This run uses the IHP SG13G2 PDK with a modified .lib file. The gates' delay, capacitance and power values were changed, so the results differ from those of the original IHP SG13G2. The other PDK files (.lef, .gds, wire RC) are unchanged.

--- src/rtl/hist_pkg.sv ---
// Shared defaults, derivative type and FSM state encoding for the histogram derivative stream.
package hist_pkg;

    localparam int NUM_BINS_DEFAULT = 256;
    localparam int COUNT_W_DEFAULT  = 16;

    // One extra bit so the difference of two unsigned counts never wraps
    typedef logic signed [COUNT_W_DEFAULT:0] deriv_t;

    typedef enum logic {
        S_FIRST = 1'b0,
        S_RUN   = 1'b1
    } state_t;

endpackage

--- src/rtl/hist_extrema_tracker.sv ---
// Running max/min of the per-bin derivative, reported once per frame.
// Only instantiated when HIST_DERIV_EXTREMA_EN is defined.
module hist_extrema_tracker #(
    parameter int DERIV_W = 17,
    parameter int IDX_W   = 8
) (
    input  logic                      clk,
    input  logic                      rst,
    input  logic                      accept,
    input  logic                      in_run,
    input  logic                      first,
    input  logic                      frame_end,
    input  logic signed [DERIV_W-1:0] deriv,
    input  logic [IDX_W-1:0]          idx,
    output logic                      ext_valid,
    output logic signed [DERIV_W-1:0] max_deriv,
    output logic [IDX_W-1:0]          max_idx,
    output logic signed [DERIV_W-1:0] min_deriv,
    output logic [IDX_W-1:0]          min_idx
);

    logic signed [DERIV_W-1:0] run_max, run_min, cand_max, cand_min;
    logic [IDX_W-1:0]          run_max_idx, run_min_idx, cand_max_idx, cand_min_idx;

    // Strict compares keep the earliest index on ties; bin 1 seeds the tracker
    always_comb begin
        cand_max     = run_max;
        cand_max_idx = run_max_idx;
        cand_min     = run_min;
        cand_min_idx = run_min_idx;
        if (first || deriv > run_max) begin
            cand_max     = deriv;
            cand_max_idx = idx;
        end
        if (first || deriv < run_min) begin
            cand_min     = deriv;
            cand_min_idx = idx;
        end
    end

    always_ff @(posedge clk) begin
        if (rst) begin
            run_max     <= '0;
            run_max_idx <= '0;
            run_min     <= '0;
            run_min_idx <= '0;
            ext_valid   <= 1'b0;
            max_deriv   <= '0;
            max_idx     <= '0;
            min_deriv   <= '0;
            min_idx     <= '0;
        end else begin
            ext_valid <= 1'b0;
            if (accept && in_run) begin
                run_max     <= cand_max;
                run_max_idx <= cand_max_idx;
                run_min     <= cand_min;
                run_min_idx <= cand_min_idx;
            end
            if (accept && frame_end) begin
                ext_valid <= 1'b1;
                if (in_run) begin
                    max_deriv <= cand_max;
                    max_idx   <= cand_max_idx;
                    min_deriv <= cand_min;
                    min_idx   <= cand_min_idx;
                end else begin
                    max_deriv <= '0;
                    max_idx   <= '0;
                    min_deriv <= '0;
                    min_idx   <= '0;
                end
            end
        end
    end

endmodule

--- src/rtl/histogram_derivative_stream.sv ---
// Streaming first difference of histogram bins with a single registered output stage.
// Optional per-frame extrema report enabled by HIST_DERIV_EXTREMA_EN.
//
// state   | meaning
// S_FIRST | next accepted bin is index 0, derivative forced to 0
// S_RUN   | bins 1..end, derivative is bin minus previous bin
module histogram_derivative_stream
    import hist_pkg::*;
#(
    parameter int  NUM_BINS = NUM_BINS_DEFAULT,
    parameter int  COUNT_W  = COUNT_W_DEFAULT,
    localparam int IDX_W    = $clog2(NUM_BINS),
    localparam int DERIV_W  = COUNT_W + 1
) (
    input  logic                      i_clk,
    input  logic                      i_rst,
    input  logic                      i_valid,
    output logic                      o_ready,
    input  logic [COUNT_W-1:0]        i_bin,
    input  logic                      i_last,
    output logic                      o_valid,
    input  logic                      i_ready,
    output logic signed [DERIV_W-1:0] o_deriv,
    output logic [IDX_W-1:0]          o_index,
    output logic                      o_last,
`ifdef HIST_DERIV_EXTREMA_EN
    output logic                      o_ext_valid,
    output logic signed [DERIV_W-1:0] o_max_deriv,
    output logic [IDX_W-1:0]          o_max_idx,
    output logic signed [DERIV_W-1:0] o_min_deriv,
    output logic [IDX_W-1:0]          o_min_idx,
`endif
    output logic                      o_frame_err
);

    state_t                    state, state_d;
    logic [COUNT_W-1:0]        prev, prev_d;
    logic [IDX_W-1:0]          idx, idx_d;
    logic signed [DERIV_W-1:0] deriv_d;
    logic                      accept, at_end_idx, frame_end, len_err;

    assign o_ready = !o_valid || i_ready;

    always_comb begin
        accept     = i_valid && o_ready;
        at_end_idx = (idx == IDX_W'(NUM_BINS - 1));
        frame_end  = i_last || at_end_idx;
        // Length is wrong whenever exactly one of the two frame-end causes fires
        len_err    = i_last ^ at_end_idx;
        state_d    = state;
        idx_d      = idx;
        prev_d     = prev;
        deriv_d    = '0;
        if (state == S_RUN)
            deriv_d = $signed({1'b0, i_bin}) - $signed({1'b0, prev});
        if (accept) begin
            prev_d = i_bin;
            if (frame_end) begin
                state_d = S_FIRST;
                idx_d   = '0;
            end else begin
                state_d = S_RUN;
                idx_d   = idx + IDX_W'(1);
            end
        end
    end

    always_ff @(posedge i_clk) begin
        if (i_rst) begin
            state <= S_FIRST;
            idx   <= '0;
            prev  <= '0;
        end else begin
            state <= state_d;
            idx   <= idx_d;
            prev  <= prev_d;
        end
    end

    always_ff @(posedge i_clk) begin
        if (i_rst) begin
            o_valid     <= 1'b0;
            o_deriv     <= '0;
            o_index     <= '0;
            o_last      <= 1'b0;
            o_frame_err <= 1'b0;
        end else begin
            o_frame_err <= accept && len_err;
            if (accept) begin
                o_valid <= 1'b1;
                o_deriv <= deriv_d;
                o_index <= idx;
                o_last  <= frame_end;
            end else if (i_ready) begin
                o_valid <= 1'b0;
            end
        end
    end

`ifdef HIST_DERIV_EXTREMA_EN
    hist_extrema_tracker #(
        .DERIV_W (DERIV_W),
        .IDX_W   (IDX_W)
    ) u_extrema (
        .clk       (i_clk),
        .rst       (i_rst),
        .accept    (accept),
        .in_run    (state == S_RUN),
        .first     (idx == IDX_W'(1)),
        .frame_end (frame_end),
        .deriv     (deriv_d),
        .idx       (idx),
        .ext_valid (o_ext_valid),
        .max_deriv (o_max_deriv),
        .max_idx   (o_max_idx),
        .min_deriv (o_min_deriv),
        .min_idx   (o_min_idx)
    );
`endif

endmodule

--- config.mk ---
export PLATFORM = ihp-sg13g2
export DESIGN_NAME = histogram_derivative_stream
export DESIGN_NICKNAME = d
export VERILOG_FILES = /design/src/rtl/hist_pkg.sv /design/src/rtl/hist_extrema_tracker.sv /design/src/rtl/histogram_derivative_stream.sv
export SDC_FILE = /design/constraint.sdc
export NUM_CORES = 1
export LEC_CHECK = 0
export BUFFER_PORTS_ARGS = -buffer_cell sg13g2_buf_1
export CORE_ASPECT_RATIO = 0.5
export CORE_MARGIN = 35
export CORE_UTILIZATION = 35
export DETAILED_ROUTE_END_ITERATION = 12
export LIB_FILES = /design/modified/sg13g2_stdcell_typ_1p20V_25C.lib
export PLACE_DENSITY = 0.62
export SKIP_LAST_GASP = 1
export SLEW_MARGIN = 20
export SYNTH_ARGS = -nofsm -noshare
export SYNTH_HDL_FRONTEND = slang
export SYNTH_SLANG_ARGS = --single-unit
--- constraint.sdc ---
create_clock -name i_clk -period 1.3 [get_ports i_clk]
set_clock_uncertainty 0.15 [all_clocks]
set_input_delay 0.065 -clock i_clk [delete_from_list [all_inputs] [get_ports i_clk]]
set_output_delay 0.065 -clock i_clk [all_outputs]
set_load 0.005 [all_outputs]
--- ihp-sg13g2_excerpts/config.mk ---
# Excerpt of ihp-sg13g2/config.mk
# The design's config.mk overrides what is set with ?=.
export DONT_USE_CELLS += \
sg13g2_lgcp_1 \
sg13g2_sighold \
sg13g2_slgcp_1 \
sg13g2_dfrbp_2
export IO_PLACER_V ?= Metal2
export IO_PLACER_H ?= Metal3
export CORE_MARGIN ?= 17.5
export PLACE_DENSITY ?= 0.65
export MIN_ROUTING_LAYER    ?= Metal2
export MAX_ROUTING_LAYER    ?= Metal5
--- ihp-sg13g2_excerpts/tech.lef ---
# Excerpt of ihp-sg13g2/lef/sg13g2_tech.lef
LAYER Metal2
  TYPE ROUTING ;
  DIRECTION VERTICAL ;
  PITCH 0.48 ;
  WIDTH 0.20 ;
END Metal2
LAYER Metal3
  TYPE ROUTING ;
  DIRECTION HORIZONTAL ;
  PITCH 0.42 ;
  WIDTH 0.20 ;
END Metal3
LAYER Metal4
  TYPE ROUTING ;
  DIRECTION VERTICAL ;
  PITCH 0.48 ;
  WIDTH 0.20 ;
END Metal4
LAYER Metal5
  TYPE ROUTING ;
  DIRECTION HORIZONTAL ;
  PITCH 0.42 ;
  WIDTH 0.20 ;
END Metal5
# Excerpt of ihp-sg13g2/lef/sg13g2_stdcell.lef
SITE CoreSite
  CLASS CORE ;
  SIZE 0.48 BY 3.78 ;
END CoreSite
--- ihp-sg13g2_excerpts/setRC.tcl ---
# Excerpt of ihp-sg13g2/setRC.tcl
# kohm/um and pF/um, for estimates until the routed wires are extracted.
set_layer_rc -layer Metal2 -resistance 2.53519E-03 -capacitance 1.69121E-04
set_layer_rc -layer Metal3 -resistance 1.54329E-03 -capacitance 1.82832E-04
set_layer_rc -layer Metal4 -resistance 6.31424E-04 -capacitance 1.66454E-04
set_layer_rc -layer Metal5 -resistance 6.84051E-04 -capacitance 8.57431E-05
set_wire_rc -signal -resistance 2.07259E-03 -capacitance 1.73072E-04
set_wire_rc -clock -resistance 2.48603E-03 -capacitance 1.44812E-04
--- ihp-sg13g2_excerpts/modified/cells.lib ---
/* modified .lib (not the original values) */
/* Excerpt of the modified library that the flow read. It holds, for a selection of cell families,
   the type with the most instances after synthesis of the first run. Some cells of the worst setup
   path after layout of the first run are included. Delay tables are given for some arcs of that
   path, cut to the rows and columns near its slews and loads. Of an arc's conditions, only those
   that set its delay on the path are kept. The other tables are samples, cut to their first index
   points. Everything else is left out. */
/* /design/modified/sg13g2_stdcell_typ_1p20V_25C.lib (modified) */
library (sg13g2_stdcell_typ_1p20V_25C) {
  delay_model : table_lookup;
  capacitive_load_unit (1,pf);
  leakage_power_unit : "1pW";
  time_unit : "1ns";
  voltage_unit : "1V";
  nom_voltage : 1.2;
  power_lut_template (POWER_7x7ds1) {
    variable_1 : input_transition_time;
    variable_2 : total_output_net_capacitance;
  }
  lu_table_template (TIMING_DELAY_7x7ds1) {
    variable_1 : input_net_transition;
    variable_2 : total_output_net_capacitance;
  }
  power_lut_template (passive_POWER_7x1ds1) {
    variable_1 : input_transition_time;
  }
  cell (sg13g2_a21oi_1) {
    area : 9.072;
    cell_leakage_power : 242.691;
    pin (Y) {
      direction : "output";
      function : "!((A1*A2)+B1)";
      max_capacitance : 0.3;
      internal_power () {
        related_pin : "B1";
        rise_power (POWER_7x7ds1) {
          index_1 ("0.0186, 0.0966, 0.174");
          index_2 ("0.001, 0.0234");
          values ( \
            "0.00141106, 0.0016926", \
            "0.00137366, 0.00153601", \
            "0.00147055, 0.00148784" \
          );
        }
      }
    }
    pin (A1) {
      direction : "input";
      capacitance : 0.00247141;
    }
    pin (A2) {
      direction : "input";
      capacitance : 0.00250058;
    }
    pin (B1) {
      direction : "input";
      capacitance : 0.0023602;
    }
  }
  cell (sg13g2_a221oi_1) {
    area : 14.5152;
    pin (Y) {
      direction : "output";
      function : "!((A1*A2)+(B1*B2)+C1)";
      max_capacitance : 0.3;
      timing () {
        related_pin : "C1";
        timing_sense : negative_unate;
        timing_type : combinational;
        when : "(!A1 * !A2 * B1 * !B2)";
        cell_rise (TIMING_DELAY_7x7ds1) {
          index_1 ("0.0186, 0.0966");
          index_2 ("0.001, 0.0234");
          values ( \
            "0.0425848, 0.159519", \
            "0.0624634, 0.182126" \
          );
        }
      }
    }
    pin (A1) {
      direction : "input";
      capacitance : 0.00243257;
    }
    pin (A2) {
      direction : "input";
      capacitance : 0.00246203;
    }
    pin (B1) {
      direction : "input";
      capacitance : 0.00239811;
    }
    pin (B2) {
      direction : "input";
      capacitance : 0.00247688;
    }
    pin (C1) {
      direction : "input";
      capacitance : 0.00234184;
    }
  }
  cell (sg13g2_and2_1) {
    area : 9.072;
    cell_leakage_power : 147.243;
    pin (X) {
      direction : "output";
      function : "(A*B)";
      max_capacitance : 0.3;
      timing () {
        related_pin : "A";
        timing_sense : positive_unate;
        timing_type : combinational;
        cell_rise (TIMING_DELAY_7x7ds1) {
          index_1 ("0.0186, 0.0966, 0.174");
          index_2 ("0.001, 0.0234");
          values ( \
            "0.0344747, 0.0702426", \
            "0.0512133, 0.0874874", \
            "0.0621977, 0.0989014" \
          );
        }
      }
    }
    pin (A) {
      direction : "input";
      capacitance : 0.00193235;
    }
    pin (B) {
      direction : "input";
      capacitance : 0.00192745;
    }
  }
  cell (sg13g2_buf_1) {
    area : 7.2576;
    cell_leakage_power : 255.935;
    pin (X) {
      direction : "output";
      function : "A";
      max_capacitance : 0.3;
      timing () {
        related_pin : "A";
        timing_sense : positive_unate;
        timing_type : combinational;
        cell_rise (TIMING_DELAY_7x7ds1) {
          index_1 ("0.0186, 0.0966");
          index_2 ("0.001, 0.0234");
          values ( \
            "0.0352876, 0.0818736", \
            "0.0589118, 0.105952" \
          );
        }
      }
    }
    pin (A) {
      direction : "input";
      capacitance : 0.00194652;
    }
  }
  cell (sg13g2_dfrbpq_1) {
    area : 48.9888;
    cell_leakage_power : 1209.92;
    pin (Q) {
      direction : "output";
      function : "IQ";
      max_capacitance : 0.3;
      timing () {
        related_pin : "CLK";
        timing_sense : non_unate;
        timing_type : rising_edge;
        cell_fall (TIMING_DELAY_7x7ds1) {
          index_1 ("0.0186, 0.0966");
          index_2 ("0.001, 0.0234");
          values ( \
            "0.135771, 0.184024", \
            "0.168867, 0.217231" \
          );
        }
      }
    }
    pin (CLK) {
      direction : "input";
      capacitance : 0.00229883;
      internal_power () {
        rise_power (passive_POWER_7x1ds1) {
          index_1 ("0.0186, 0.0966, 0.174");
          values ( \
            "0.00950025, 0.00916803, 0.00919073" \
          );
        }
      }
    }
    pin (D) {
      direction : "input";
      capacitance : 0.00117828;
    }
    pin (RESET_B) {
      direction : "input";
      capacitance : 0.00422193;
    }
    ff (IQ,IQN) {
      clear : "RESET_B'";
      clocked_on : "CLK";
      next_state : "D";
    }
  }
  cell (sg13g2_inv_1) {
    area : 5.4432;
    cell_leakage_power : 72.4537;
    pin (Y) {
      direction : "output";
      function : "!(A)";
      max_capacitance : 0.3;
      timing () {
        related_pin : "A";
        timing_sense : negative_unate;
        timing_type : combinational;
        cell_rise (TIMING_DELAY_7x7ds1) {
          index_1 ("0.0186, 0.0966, 0.174");
          index_2 ("0.001, 0.0234, 0.039");
          values ( \
            "0.0166574, 0.0687665, 0.103791", \
            "0.0322651, 0.103177, 0.139597", \
            "0.040062, 0.130434, 0.171102" \
          );
        }
      }
    }
    pin (A) {
      direction : "input";
      capacitance : 0.00295347;
    }
  }
  cell (sg13g2_mux2_1) {
    area : 18.144;
    cell_leakage_power : 342.411;
    pin (X) {
      direction : "output";
      function : "(!S*A0)+(S*A1)";
      max_capacitance : 0.3;
      timing () {
        related_pin : "A0";
        timing_sense : positive_unate;
        timing_type : combinational;
        cell_rise (TIMING_DELAY_7x7ds1) {
          index_1 ("0.0186, 0.0966");
          index_2 ("0.001, 0.0234");
          values ( \
            "0.0388812, 0.0736365", \
            "0.056359, 0.091278" \
          );
        }
      }
    }
    pin (A0) {
      direction : "input";
      capacitance : 0.00300299;
    }
    pin (A1) {
      direction : "input";
      capacitance : 0.00311538;
    }
    pin (S) {
      direction : "input";
      capacitance : 0.00545433;
    }
  }
  cell (sg13g2_nand2_1) {
    area : 7.2576;
    cell_leakage_power : 181.178;
    pin (Y) {
      direction : "output";
      function : "!(A*B)";
      max_capacitance : 0.3;
      timing () {
        related_pin : "A";
        timing_sense : negative_unate;
        timing_type : combinational;
        cell_rise (TIMING_DELAY_7x7ds1) {
          index_1 ("0.0186, 0.0966, 0.174");
          index_2 ("0.001, 0.0234");
          values ( \
            "0.0109046, 0.0416929", \
            "0.0209787, 0.0621662", \
            "0.0260061, 0.0783878" \
          );
        }
      }
      internal_power () {
        related_pin : "B";
        rise_power (POWER_7x7ds1) {
          index_1 ("0.0186, 0.0966");
          index_2 ("0.001, 0.0234");
          values ( \
            "0.00109335, 0.00117604", \
            "0.00100784, 0.00109974" \
          );
        }
      }
    }
    pin (A) {
      direction : "input";
      capacitance : 0.00268391;
    }
    pin (B) {
      direction : "input";
      capacitance : 0.00276965;
    }
  }
  cell (sg13g2_nor2_1) {
    area : 7.2576;
    cell_leakage_power : 87.8989;
    pin (Y) {
      direction : "output";
      function : "!(A+B)";
      max_capacitance : 0.3;
    }
    pin (A) {
      direction : "input";
      capacitance : 0.00301027;
    }
    pin (B) {
      direction : "input";
      capacitance : 0.00288987;
    }
  }
  cell (sg13g2_nor2b_2) {
    area : 12.7008;
    pin (Y) {
      direction : "output";
      function : "!(A+!B_N)";
      max_capacitance : 0.6;
      timing () {
        related_pin : "B_N";
        timing_sense : positive_unate;
        timing_type : combinational;
        cell_fall (TIMING_DELAY_7x7ds1) {
          index_1 ("0.0186, 0.0966");
          index_2 ("0.001, 0.0468, 0.078");
          values ( \
            "0.0644456, 0.119395, 0.152634", \
            "0.0982928, 0.154208, 0.187509" \
          );
        }
      }
    }
    pin (A) {
      direction : "input";
      capacitance : 0.00561493;
    }
    pin (B_N) {
      direction : "input";
      capacitance : 0.00265367;
    }
  }
  cell (sg13g2_o21ai_1) {
    area : 9.072;
    cell_leakage_power : 164.632;
    pin (Y) {
      direction : "output";
      function : "!((A1+A2)*B1)";
      max_capacitance : 0.3;
      timing () {
        related_pin : "A2";
        timing_sense : negative_unate;
        timing_type : combinational;
        cell_fall (TIMING_DELAY_7x7ds1) {
          index_1 ("0.0186, 0.0966, 0.174");
          index_2 ("0.001, 0.0234");
          values ( \
            "0.0271325, 0.0922344", \
            "0.0431703, 0.116431", \
            "0.0519372, 0.13638" \
          );
        }
      }
    }
    pin (A1) {
      direction : "input";
      capacitance : 0.00259609;
    }
    pin (A2) {
      direction : "input";
      capacitance : 0.00257226;
    }
    pin (B1) {
      direction : "input";
      capacitance : 0.00247142;
    }
  }
  cell (sg13g2_or3_1) {
    area : 12.7008;
    cell_leakage_power : 267.011;
    pin (X) {
      direction : "output";
      function : "(A+B+C)";
      max_capacitance : 0.3;
      timing () {
        related_pin : "B";
        timing_sense : positive_unate;
        timing_type : combinational;
        cell_rise (TIMING_DELAY_7x7ds1) {
          index_1 ("0.0186, 0.0966");
          index_2 ("0.001, 0.0234, 0.039");
          values ( \
            "0.0377835, 0.0784783, 0.10502", \
            "0.0615154, 0.10259, 0.12915" \
          );
        }
      }
    }
    pin (A) {
      direction : "input";
      capacitance : 0.00194567;
    }
    pin (B) {
      direction : "input";
      capacitance : 0.00189572;
    }
    pin (C) {
      direction : "input";
      capacitance : 0.00180231;
    }
  }
  cell (sg13g2_tiehi) {
    area : 7.2576;
    cell_leakage_power : 113.81;
    pin (L_HI) {
      direction : "output";
      function : "1";
    }
  }
  cell (sg13g2_xnor2_1) {
    area : 14.5152;
    cell_leakage_power : 334.999;
    pin (Y) {
      direction : "output";
      function : "!(A^B)";
      max_capacitance : 0.3;
      timing () {
        related_pin : "A";
        timing_sense : non_unate;
        timing_type : combinational;
        cell_rise (TIMING_DELAY_7x7ds1) {
          index_1 ("0.0186, 0.0966");
          index_2 ("0.001, 0.0234");
          values ( \
            "0.0380773, 0.13049", \
            "0.0573565, 0.153008" \
          );
        }
      }
    }
    pin (A) {
      direction : "input";
      capacitance : 0.00404769;
    }
    pin (B) {
      direction : "input";
      capacitance : 0.00366358;
    }
  }
}
The following results are with the modified .lib, not the original.
* Cells and area after synthesis of the first run, for the excerpt's cell types *
cells by type
  cell                           number  area of all instances (sq um)
  nand2_1                        65      471.7
  dfrbpq_1                       53      2596.4
  a21oi_1                        41      372.0
  nor2_1                         33      239.5
  o21ai_1                        20      181.4
  xnor2_1                        19      275.8
  inv_1                          17      92.5
  buf_1                          16      116.1
  and2_1                         4       36.3
  a221oi_1                       3       43.5
  nor2b_2                        2       25.4
  mux2_1                         1       18.1
  or3_1                          1       12.7
  tiehi                          1       7.3
  types not in the excerpt (14)  79      823.2
  total                          355     5312.0

* Slew, load and delay along the final worst setup path of the first run *
Loads are pin plus wire capacitance. Wire resistance can move a delay away from a plain table lookup.

start of the path
  path kind = flip-flop to flip-flop
  launch clock arrival = 0.1131 ns

arcs
  cell      pins    transitions  wire delay to the input (ns)  slew at the input (ns)  load capacitance (pF)  arc delay (ns)
  dfrbpq_1  CLK->Q  rise->fall   0.0000                        0.0203                  0.0142                 0.1650
  nor2b_2   B_N->Y  fall->fall   0.0001                        0.0456                  0.0143                 0.0922
  nor4_2    C->Y    fall->rise   0.0001                        0.0358                  0.0102                 0.1400
  nor2_1    A->Y    rise->fall   0.0002                        0.1323                  0.0153                 0.1014
  a221oi_1  C1->Y   fall->rise   0.0002                        0.0721                  0.0044                 0.0743
  or3_1     B->X    rise->rise   0.0000                        0.0858                  0.0146                 0.0830
  nor3_2    C->Y    rise->fall   0.0001                        0.0420                  0.0035                 0.0292
  o21ai_1   A2->Y   fall->rise   0.0000                        0.0294                  0.0210                 0.1408
  nor2b_2   B_N->Y  rise->rise   0.0004                        0.1613                  0.0053                 0.1384
  o21ai_1   A2->Y   rise->fall   0.0001                        0.0401                  0.0017                 0.0338

end of the path
  arrival = 1.1123 ns
  required time = 1.1623 ns
  path slack = 0.0500 ns

The following results are with the modified .lib, not the original.
==> flow_summary.json, run 1 <==
{
  "max_slew_margin_pct": 90.3,
  "status": "completed",
  "synth_top_area_share_pct": 48.9,
  "critPathKind": "flop to flop",
  "cts_buffer_depth": 2,
  "setup_violations": 0,
  "start_kind": "flop",
  "synth.distinct_cells": 28,
  "crit_required_ps": 1160,
  "worst-path-max-fanout": 4,
  "cp-end-kind": "flop",
  "ff2ff_setup_slack_ps": 50,
  "fillers": 903,
  "final_hold_viol_count": 0,
  "layout.cells.most_common": "buf_1",
  "die_y_microns": 157,
  "dpl.hpwl_microns": 8510,
  "irDropWorstVdd_v": 0.00818,
  "vias_per_cell": 5.34,
  "numCtsBuffers": 9,
  "place_ws_ps": 36.0,
  "whs_ps": 41.5,
  "yosys_register_bits": 53,
  "gp_congestion": 0.477,
  "arrival_ps": 1110,
  "coreArea_sq_um": 14400,
  "antenna_found_initial": 0,
  "p_per_area_nw_per_um2": 473,
  "num_rows": 22,
  "final_layout_size_suffix_gt1_share_pct": 5.04,
  "worst_pin_slew_ps": 244,
  "syn-cell-area_sq_um": 5310,
  "grt_pass1_vias": 2653,
  "avgSynthCellArea_sq_um": 15.0,
  "seq_area_frac_synth_pct": 48.9,
  "cts_sinks": 53,
  "critPathLaunch": "prev[7]",
  "start_util_pct": 36.8,
  "synth_area_leaders": "dfrbpq_1, nand2_1, a21oi_1",
  "layout_common_cells": "buf_1, nand2_1, tiehi",
  "finalSetupTns_ps": 0,
  "reg2reg_to": "o_deriv[15]",
  "die_area_sq_um": 38400,
  "synthToLayoutAreaGrowth_pct": 26.4,
  "grt_overflow": 0,
  "cp-endpoint": "o_deriv[15]",
  "routed_wl_microns": 10900,
  "nWellTaps": 0,
  "holdPathStages": 5,
  "syn_inst": 355,
  "period_needed_ps": 1250,
  "ys_warn_count": 1,
  "antenna_left": 0,
  "synthFlopType": "dfrbpq_1",
  "register_area_sq_um": 2600,
  "ctsHtreeMaxLevel": 3,
  "grt_use_total_pct": 3.78,
  "post-route-util_pct": 46.5,
  "design_area_sq_um": 6720,
  "fin_ws_ps": 50.0,
  "avgRoutedWirePerCell_microns": 22.0,
  "fanout_violations": 0,
  "clkLatencyLatePin_ps": 110,
  "antenna_cells": 0,
  "placed_area_sq_um": 6080,
  "grt_pass1_wl_microns": 16600,
  "cap_violations": 0,
  "die_x_microns": 244,
  "first_pass_iters": 5,
  "fmax_mhz": 800,
  "io_buffers": 49,
  "drt_drc_violations_left": 0,
  "hold_path_class": "primary input to flop",
  "post-route-period-util_pct": 96.2,
  "reg2reg_depth": 9,
  "p_leak_uw": 1.00,
  "synth_top_cell_by_area": "dfrbpq_1",
  "num_vias": 2647,
  "finalNetCount": 516,
  "ioPinCount": 50,
  "drtIter0Drc": 115,
  "grt_max_degree": 9,
  "multi_input_area_sq_um": 2520,
  "root_buffer": "buf_8",
  "r2r-start": "prev[7]",
  "path_clk_slew_ps": 20,
  "drv_slew": 0,
  "tritoncts": "built"
}
-- sequential cells by signal, summed over array words and instances, names as in the netlist --
signal / cells
state: 1
o_last: 1
idx: 8
o_frame_err: 1
o_valid: 1
o_deriv: 17
prev: 16
o_index: 8
-- cell type report --
class	instances	share of cell area [%]
Sequential cell	53	38.7
Clock buffer	12	3.57
Inverter	17	1.38
Multi-Input combinational cell	267	37.5
Tie cell	53	5.73
Timing Repair Buffer	94	13.1
-- power by group --
| part | switching, uW | internal (uW) |
|---|---|---|
| Combinational | 193 | 122 |
| Sequential | 24.2 | 1970 |
| Clock | 359 | 516 |
-- kinds of logic (layout without fill, tap and decap cells) --
group | Yosys count | after routing | synth area share, %
AOI/OAI and AO/OA | 79 | 79 | 14.4
other | 1 | 53 | 0.137
xor gates and xnor gates | 27 | 27 | 7.38
muxes | 1 | 1 | 0.342
and+or+nand+nor | 160 | 160 | 24.8
buffers and inverters | 34 | 123 | 4.10
DFF | 53 | 53 | 48.9
-- cells in the mapped netlist (2+ instances only) --
library cell	instances
nand2_1	65
inv_1	17
a21oi_1	41
nor2_1	33
buf_1	16
nor2b_1	17
nor2b_2	2
nand3b_1	2
nand3_1	6
xor2_1	8
o21ai_1	20
and2_1	4
xnor2_1	19
nand4_1	4
dfrbpq_1	53
nand2b_1	14
a22oi_1	14
nor3_1	8
a221oi_1	3
-- worst min path at each step --
stage               startpoint       end
floorplan            i_bin[10]  prev[10]
global placement     i_bin[10]  prev[10]
detailed placement   i_bin[10]  prev[10]
CTS                    i_ready   prev[1]
global route           i_ready   prev[1]
finish                 i_ready   prev[1]
-- routing by layer --
layer   vias to the layer above  global-route usage, %  wire, microns
Metal2                     1169                   10.1           6470
Metal5                        -                      0              0
Metal4                        0                      0            117
Metal1                     1450                      -              -
Metal3                       28                   5.54           4310
-- metrics by stage --
stage | total power [uW] | std cells
finish | 3180 | 496
global route | 3320 | 496
CTS | 3210 | 495
detailed placement | 2270 | 461
global placement | 2270 | 461
floorplan | 2170 | 407
-- worst max-delay path, stage by stage, from the launching register on --
cell and delay [ps]:
dfrbpq_1 160, nor2b_2 90, nor4_2 140, nor2_1 100
a221oi_1 70, or3_1 80, nor3_2 30, o21ai_1 140
nor2b_2 140, o21ai_1 30
-- what timing repair did --
action | in CTS | in global routing
hold buffers | 22 | 0
gates resized for setup | 0 | 10
setup buffers | 0 | 6
setup endpoints to repair | 0 | 8
hold endpoints to repair | 21 | 0
Note: power is estimated with default switching activity, not from simulation.
==> run 2: changes to the inputs <==
--- a/config.mk
+++ b/config.mk
@@ -10,8 +10,9 @@
 export CORE_MARGIN = 35
 export CORE_UTILIZATION = 35
 export DETAILED_ROUTE_END_ITERATION = 12
+export GPL_TIMING_DRIVEN = 0
 export LIB_FILES = /design/modified/sg13g2_stdcell_typ_1p20V_25C.lib
-export PLACE_DENSITY = 0.62
+export PLACE_DENSITY = 0.64
 export SKIP_LAST_GASP = 1
 export SLEW_MARGIN = 20
 export SYNTH_ARGS = -nofsm -noshare
==> constraint.sdc (replaced) <==
create_clock -name i_clk -period 1.1 [get_ports i_clk]
set_clock_uncertainty 0.15 [all_clocks]
set_input_delay 0.055 -clock i_clk [delete_from_list [all_inputs] [get_ports i_clk]]
set_output_delay 0.055 -clock i_clk [all_outputs]
set_load 0.005 [all_outputs]
The following results are with the modified .lib, not the original.
==> run 2 against run 1 <==
Net effect: the flow now finishes with violations (negative setup slack); register-to-register slack got worse by 190 ps; worst setup slack got worse by 190 ps; wire length grew 13%; utilization is 1.6 points higher; die area stayed put; combinational power increased by 32%; sequential share of layout area fell by 1.2 points; clock power rose by 19%; critical path type unchanged; largest cell class unchanged.
==> flow_summary.json, run 2 (synthesis results as in run 1) <==
{
  "final_hold_viol_count": 0,
  "gp_congestion": 0.476,
  "grt_pass1_wl_microns": 18200,
  "p_per_area_nw_per_um2": 549,
  "first_pass_iters": 4,
  "antenna_found_initial": 0,
  "largest-register": "o_deriv",
  "grt_max_degree": 9,
  "worst_pin_slew_ps": 266,
  "path_clk_slew_ps": 20,
  "grt_pass1_vias": 2694,
  "die_area_sq_um": 38400,
  "nWellTaps": 0,
  "grt_overflow": 0,
  "tritoncts": "built",
  "finalNetCount": 540,
  "start_util_pct": 36.8,
  "layout.cells.most_common": "buf_1",
  "avgRoutedWirePerCell_microns": 23.7,
  "post-route-period-util_pct": 113,
  "clkLatencyLatePin_ps": 120,
  "rsz0062_at_grt": "true",
  "num_vias": 2756,
  "drv_slew": 0,
  "root_buffer": "buf_8",
  "cts_buffer_depth": 2,
  "arrival_ps": 1090,
  "vias_per_cell": 5.30,
  "cp-end-kind": "flop",
  "worst-path-max-fanout": 4,
  "power_uw": 3810,
  "cap_violations": 0,
  "cts_sinks": 53,
  "violations": "negative setup slack",
  "die_y_microns": 157,
  "drtIter0Drc": 151,
  "max_slew_margin_pct": 89.4,
  "dp_cells": 467,
  "num_rows": 22,
  "fin_ws_ps": -139,
  "synthToLayoutAreaGrowth_pct": 30.7,
  "grt_use_total_pct": 4.22,
  "layout_common_cells": "buf_1, nand2_1, tiehi",
  "ctsHtreeMaxLevel": 3,
  "crit_required_ps": 950,
  "io_buffers": 47,
  "drt_drc_violations_left": 0,
  "setup_violations": 11,
  "biggestRegsByFlops": "o_deriv: 17 flops, prev: 16 flops",
  "fmax_mhz": 807,
  "ioPinCount": 50,
  "numCtsBuffers": 9,
  "whs_ps": 41.3,
  "p_leak_uw": 0.990,
  "start_kind": "flop",
  "largest_register_ff_count": 17,
  "antenna_cells": 0,
  "coreArea_sq_um": 14400,
  "critPathKind": "flop to flop",
  "irDropWorstVdd_v": 0.0273,
  "finalSetupTns_ps": -1120,
  "antenna_left": 0,
  "hold_path_class": "primary input to flop",
  "routed_wl_microns": 12300,
  "fin_cells": 520,
  "die_x_microns": 244,
  "dpl.hpwl_microns": 9320,
  "period_needed_ps": 1240,
  "fanout_violations": 0,
  "final_layout_size_suffix_gt1_share_pct": 8.27,
  "status": "complete, but fails checks"
}
==> run 2: cell count changes in the layout (fill, tap and decap cells not counted), sizes merged <==
cell	change
dlygate4sd2	-2
buf	+26
==> run 2: final cells by class <==
type	count	area, sq um
Inverter	17	92.5
Clock buffer	12	240
Buffer	17	125
Fill cell	881	7510
Tie cell	53	385
Sequential cell	53	2610
Timing Repair Buffer	101	945
Multi-Input combinational cell	267	2550
==> run 2: worst max-delay path, stage by stage, from the launching register on <==
cell and delay, ps:
dfrbpq_2 160, nor2b_2 80, nor3_1 100, a221oi_1 60, buf_2 70, buf_2 50, buf_8 50, a22oi_1 50
nand4_1 40, buf_2 70, nor2_1 60, nor2_2 40, xnor2_1 80, o21ai_1 70
==> run 2: per-layer routing <==
metal	GRT usage [%]	up-vias	wire (microns)
Metal1	-	1499	-
Metal2	11.1	1207	7230
Metal3	6.31	48	4800
Metal4	0	2	287
Metal5	0	-	26
==> run 2: final timing paths <==
check	cells after the start	startpoint	slack [ps]	end
setup / recovery	13	prev[4]	-140	o_deriv[11]
setup reg to reg	13	prev[4]	-140	o_deriv[11]
hold / removal	5	i_bin[2]	40	o_deriv[2]
hold reg to reg	2	o_deriv[14]	70	o_deriv[14]
==> run 2: repair_timing <==
item / 4_1_cts / 5_1_grt
pin swaps: 13 / 9
gates resized for setup: 14 / 9
setup endpoints to repair: 13 / 26
setup buffers: 17 / 4
endpoints found under the hold margin: 21 / 0
hold buffers: 20 / 0
==> run 2: report_power, final <==
group / internal [uW] / switching [uW]
Sequential: 2320 / 28.6
Combinational: 162 / 255
Clock: 610 / 431
==> run 2: through the flow <==
stage / utilization (%) / worst slack [ps] / cell area, sq um
after CTS: 47.6 / -110 / 6870
after floorplan: - / -18.7 / 5690
final: 48.1 / -139 / 6940
after global placement: 41.7 / -169 / 6030
after detailed placement: 42.4 / -167 / 6130
after global routing: 48.1 / -224 / 6940
==> run 3: changes to the inputs <==
--- a/config.mk
+++ b/config.mk
@@ -5,9 +5,10 @@
 export SDC_FILE = /design/constraint.sdc
 export NUM_CORES = 1
 export LEC_CHECK = 0
+export ABC_AREA = 1
 export BUFFER_PORTS_ARGS = -buffer_cell sg13g2_buf_1
 export CORE_ASPECT_RATIO = 0.5
-export CORE_MARGIN = 35
+export CORE_MARGIN = 20
 export CORE_UTILIZATION = 35
 export DETAILED_ROUTE_END_ITERATION = 12
 export GPL_TIMING_DRIVEN = 0
The following results are with the modified .lib, not the original.
==> run 3 against run 2 <==
Net effect: clock-buffer cell count unchanged; synthesized cell count grew 28%; worst setup slack gained 210 ps; wire length decreased by 14%; utilization fell by 2.6 points; the flow finishes with violations (negative hold slack); via count increased by 1.7%; largest cell class unchanged; worst hold slack worse by 48 ps; global-route usage increased by 0.82 points; largest power group unchanged; combinational power rose by 11%; non-clock buffer count down 22; sequential power hardly changed.
==> flow_summary.json, run 3 <==
{
  "synth_area_leaders": "dfrbpq_1, nand2_1, inv_1",
  "die_x_microns": 221,
  "nWellTaps": 0,
  "start_util_pct": 36.5,
  "grt_overflow": 0,
  "io_buffers": 49,
  "whs_ps": -7.12,
  "grt_pass1_vias": 2877,
  "irDropWorstVdd_v": 0.0196,
  "drtIter0Drc": 89,
  "finalNetCount": 621,
  "status": "complete, but fails checks",
  "setup_violations": 0,
  "clkLatencyLatePin_ps": 120,
  "die_area_sq_um": 28800,
  "die_y_microns": 130,
  "synthFlopType": "dfrbpq_1",
  "syn-cell-area_sq_um": 5730,
  "violations": "negative hold slack",
  "crit_required_ps": 970,
  "dpl.hpwl_microns": 8550,
  "worst-path-max-fanout": 3,
  "cp-end-kind": "flop",
  "cp_slowest_stage_delay_ps": 280,
  "biggestRegsByFlops": "o_deriv: 17 flops, prev: 16 flops",
  "fanout_violations": 0,
  "largest_register_ff_count": 17,
  "grt_pass1_wl_microns": 17000,
  "synth.distinct_cells": 26,
  "num_rows": 23,
  "numCtsBuffers": 9,
  "layout_common_cells": "nand2_1, inv_1, buf_1",
  "worstPathCellList": "dlygate4sd3_1 > xnor2_1 > nand2_2 > nand3_1 > nand3_1 > nand2_1 > nand2b_2 > nand2b_2 > nand3_1 > nand2_1 > nand3_1 > nand2_2 > nand3_1 > nand2_1 > nand3_1 > nand2_1 > nand2_2 > nand2_2 > inv_2",
  "design_area_sq_um": 7140,
  "ioPinCount": 50,
  "gp_congestion": 0.472,
  "fmax_mhz": 973,
  "seq_area_frac_synth_pct": 45.3,
  "grt_use_total_pct": 5.05,
  "root_buffer": "buf_8",
  "drv_slew": 0,
  "rsz0062_at_grt": "false",
  "yosys_register_bits": 53,
  "antenna_found_initial": 0,
  "cpMostUsedCell": "nand3_1",
  "p_leak_uw": 1.11,
  "cts_sinks": 53,
  "period_needed_ps": 1030,
  "finalSetupTns_ps": 0,
  "drt_drc_violations_left": 0,
  "avgSynthCellArea_sq_um": 12.6,
  "placed_area_sq_um": 6560,
  "largest-register": "o_deriv",
  "vias_per_cell": 4.66,
  "cts_buffer_depth": 2,
  "yosys-top-cells-count": "nand2_1, inv_1, dfrbpq_1",
  "final_layout_size_suffix_gt1_share_pct": 6.32,
  "layout.cells.most_common": "nand2_1",
  "final_hold_viol_count": 1,
  "coreArea_sq_um": 15700,
  "routed_wl_microns": 10600,
  "num_vias": 2803,
  "critPathKind": "primary input to flop",
  "tritoncts": "built",
  "worst_pin_slew_ps": 146,
  "ctsHtreeMaxLevel": 3,
  "path_clk_slew_ps": 20,
  "synthToLayoutAreaGrowth_pct": 24.6,
  "synth_top_cell_by_area": "dfrbpq_1",
  "hold_path_class": "primary input to flop",
  "antenna_left": 0,
  "avgRoutedWirePerCell_microns": 17.6,
  "start_kind": "primary input",
  "max_slew_margin_pct": 94.2,
  "first_pass_iters": 4,
  "p_per_area_nw_per_um2": 542,
  "post-route-period-util_pct": 93.4,
  "grt_max_degree": 9,
  "yosysMostFrequentCell": "nand2_1",
  "syn_inst": 454,
  "crit_slowest_cell": "dlygate4sd3_1",
  "ys_warn_count": 1,
  "antenna_cells": 0,
  "cap_violations": 0,
  "synth_top_area_share_pct": 45.3,
  "arrival_ps": 900
}
-- run 3: cell type report --
class / instances / area, sq um
fillers: 993 / 8550
flip-flops and latches: 53 / 2600
multi-input cells: 268 / 2360
repair buffers: 83 / 787
inverters: 119 / 662
tie cells: 53 / 385
clock buffers: 12 / 240
plain buffers: 13 / 111
-- run 3: cells by family (layout without fill, tap and decap cells) --
family                    after synthesis  in the layout  synth area share (%)
and+or+nand+nor                       212            212                  30.1
xor gates and xnor gates                6              6                  1.52
buffers and inverters                 132            227                  13.5
DFF                                    53             53                  45.3
other                                   1             53                 0.127
AOI/OAI and AO/OA                      50             50                  9.47
-- run 3: critical path: cells and delay by family --
kind | cells | cell delay [ps]
AND/OR/NAND/NOR | 16 | 460
buffers and inverters | 2 | 300
XOR/XNOR | 1 | 80
-- run 3: final timing paths --
kind	from	endpoint	slack, ps	depth (start not counted)
setup / recovery	i_bin[3]	o_deriv[16]	70	19
hold / removal	i_bin[0]	o_deriv[0]	-7	5
setup reg to reg	prev[1]	o_deriv[16]	90	23
hold reg to reg	o_deriv[14]	o_deriv[14]	90	4
-- run 3: routing by layer --
layer	GRT usage (%)	vias up	wire length (microns)
Metal5	0	-	0
Metal4	0	0	89
Metal3	8.03	21	4400
Metal2	12.7	1144	6110
Metal1	-	1638	-
-- run 3: metrics by stage --
stage	utilization, %	worst slack, ps	total power, uW	instances
floorplan	-	195	2660	506
global placement	41.2	76.8	2780	555
detailed placement	41.8	15.9	2810	568
CTS	45.4	15.4	3920	600
global route	45.5	11.2	4060	601
finish	45.5	72.1	3870	601
-- run 3: power breakdown --
| group | switching, uW | internal, uW | total, uW |
|---|---|---|---|
| clock | 426 | 610 | 1040 |
| sequential | 26.6 | 2340 | 2370 |
| combinational | 294 | 167 | 462 |
| total | 746 | 3120 | 3870 |
-- run 3: what timing repair did --
action / 4_1_cts / 5_1_grt
hold buffers: 20 / 1
endpoints found under the hold margin: 24 / 1
endpoints found under the setup margin: 0 / 18
gates resized for setup: 0 / 4
setup buffers: 0 / 2
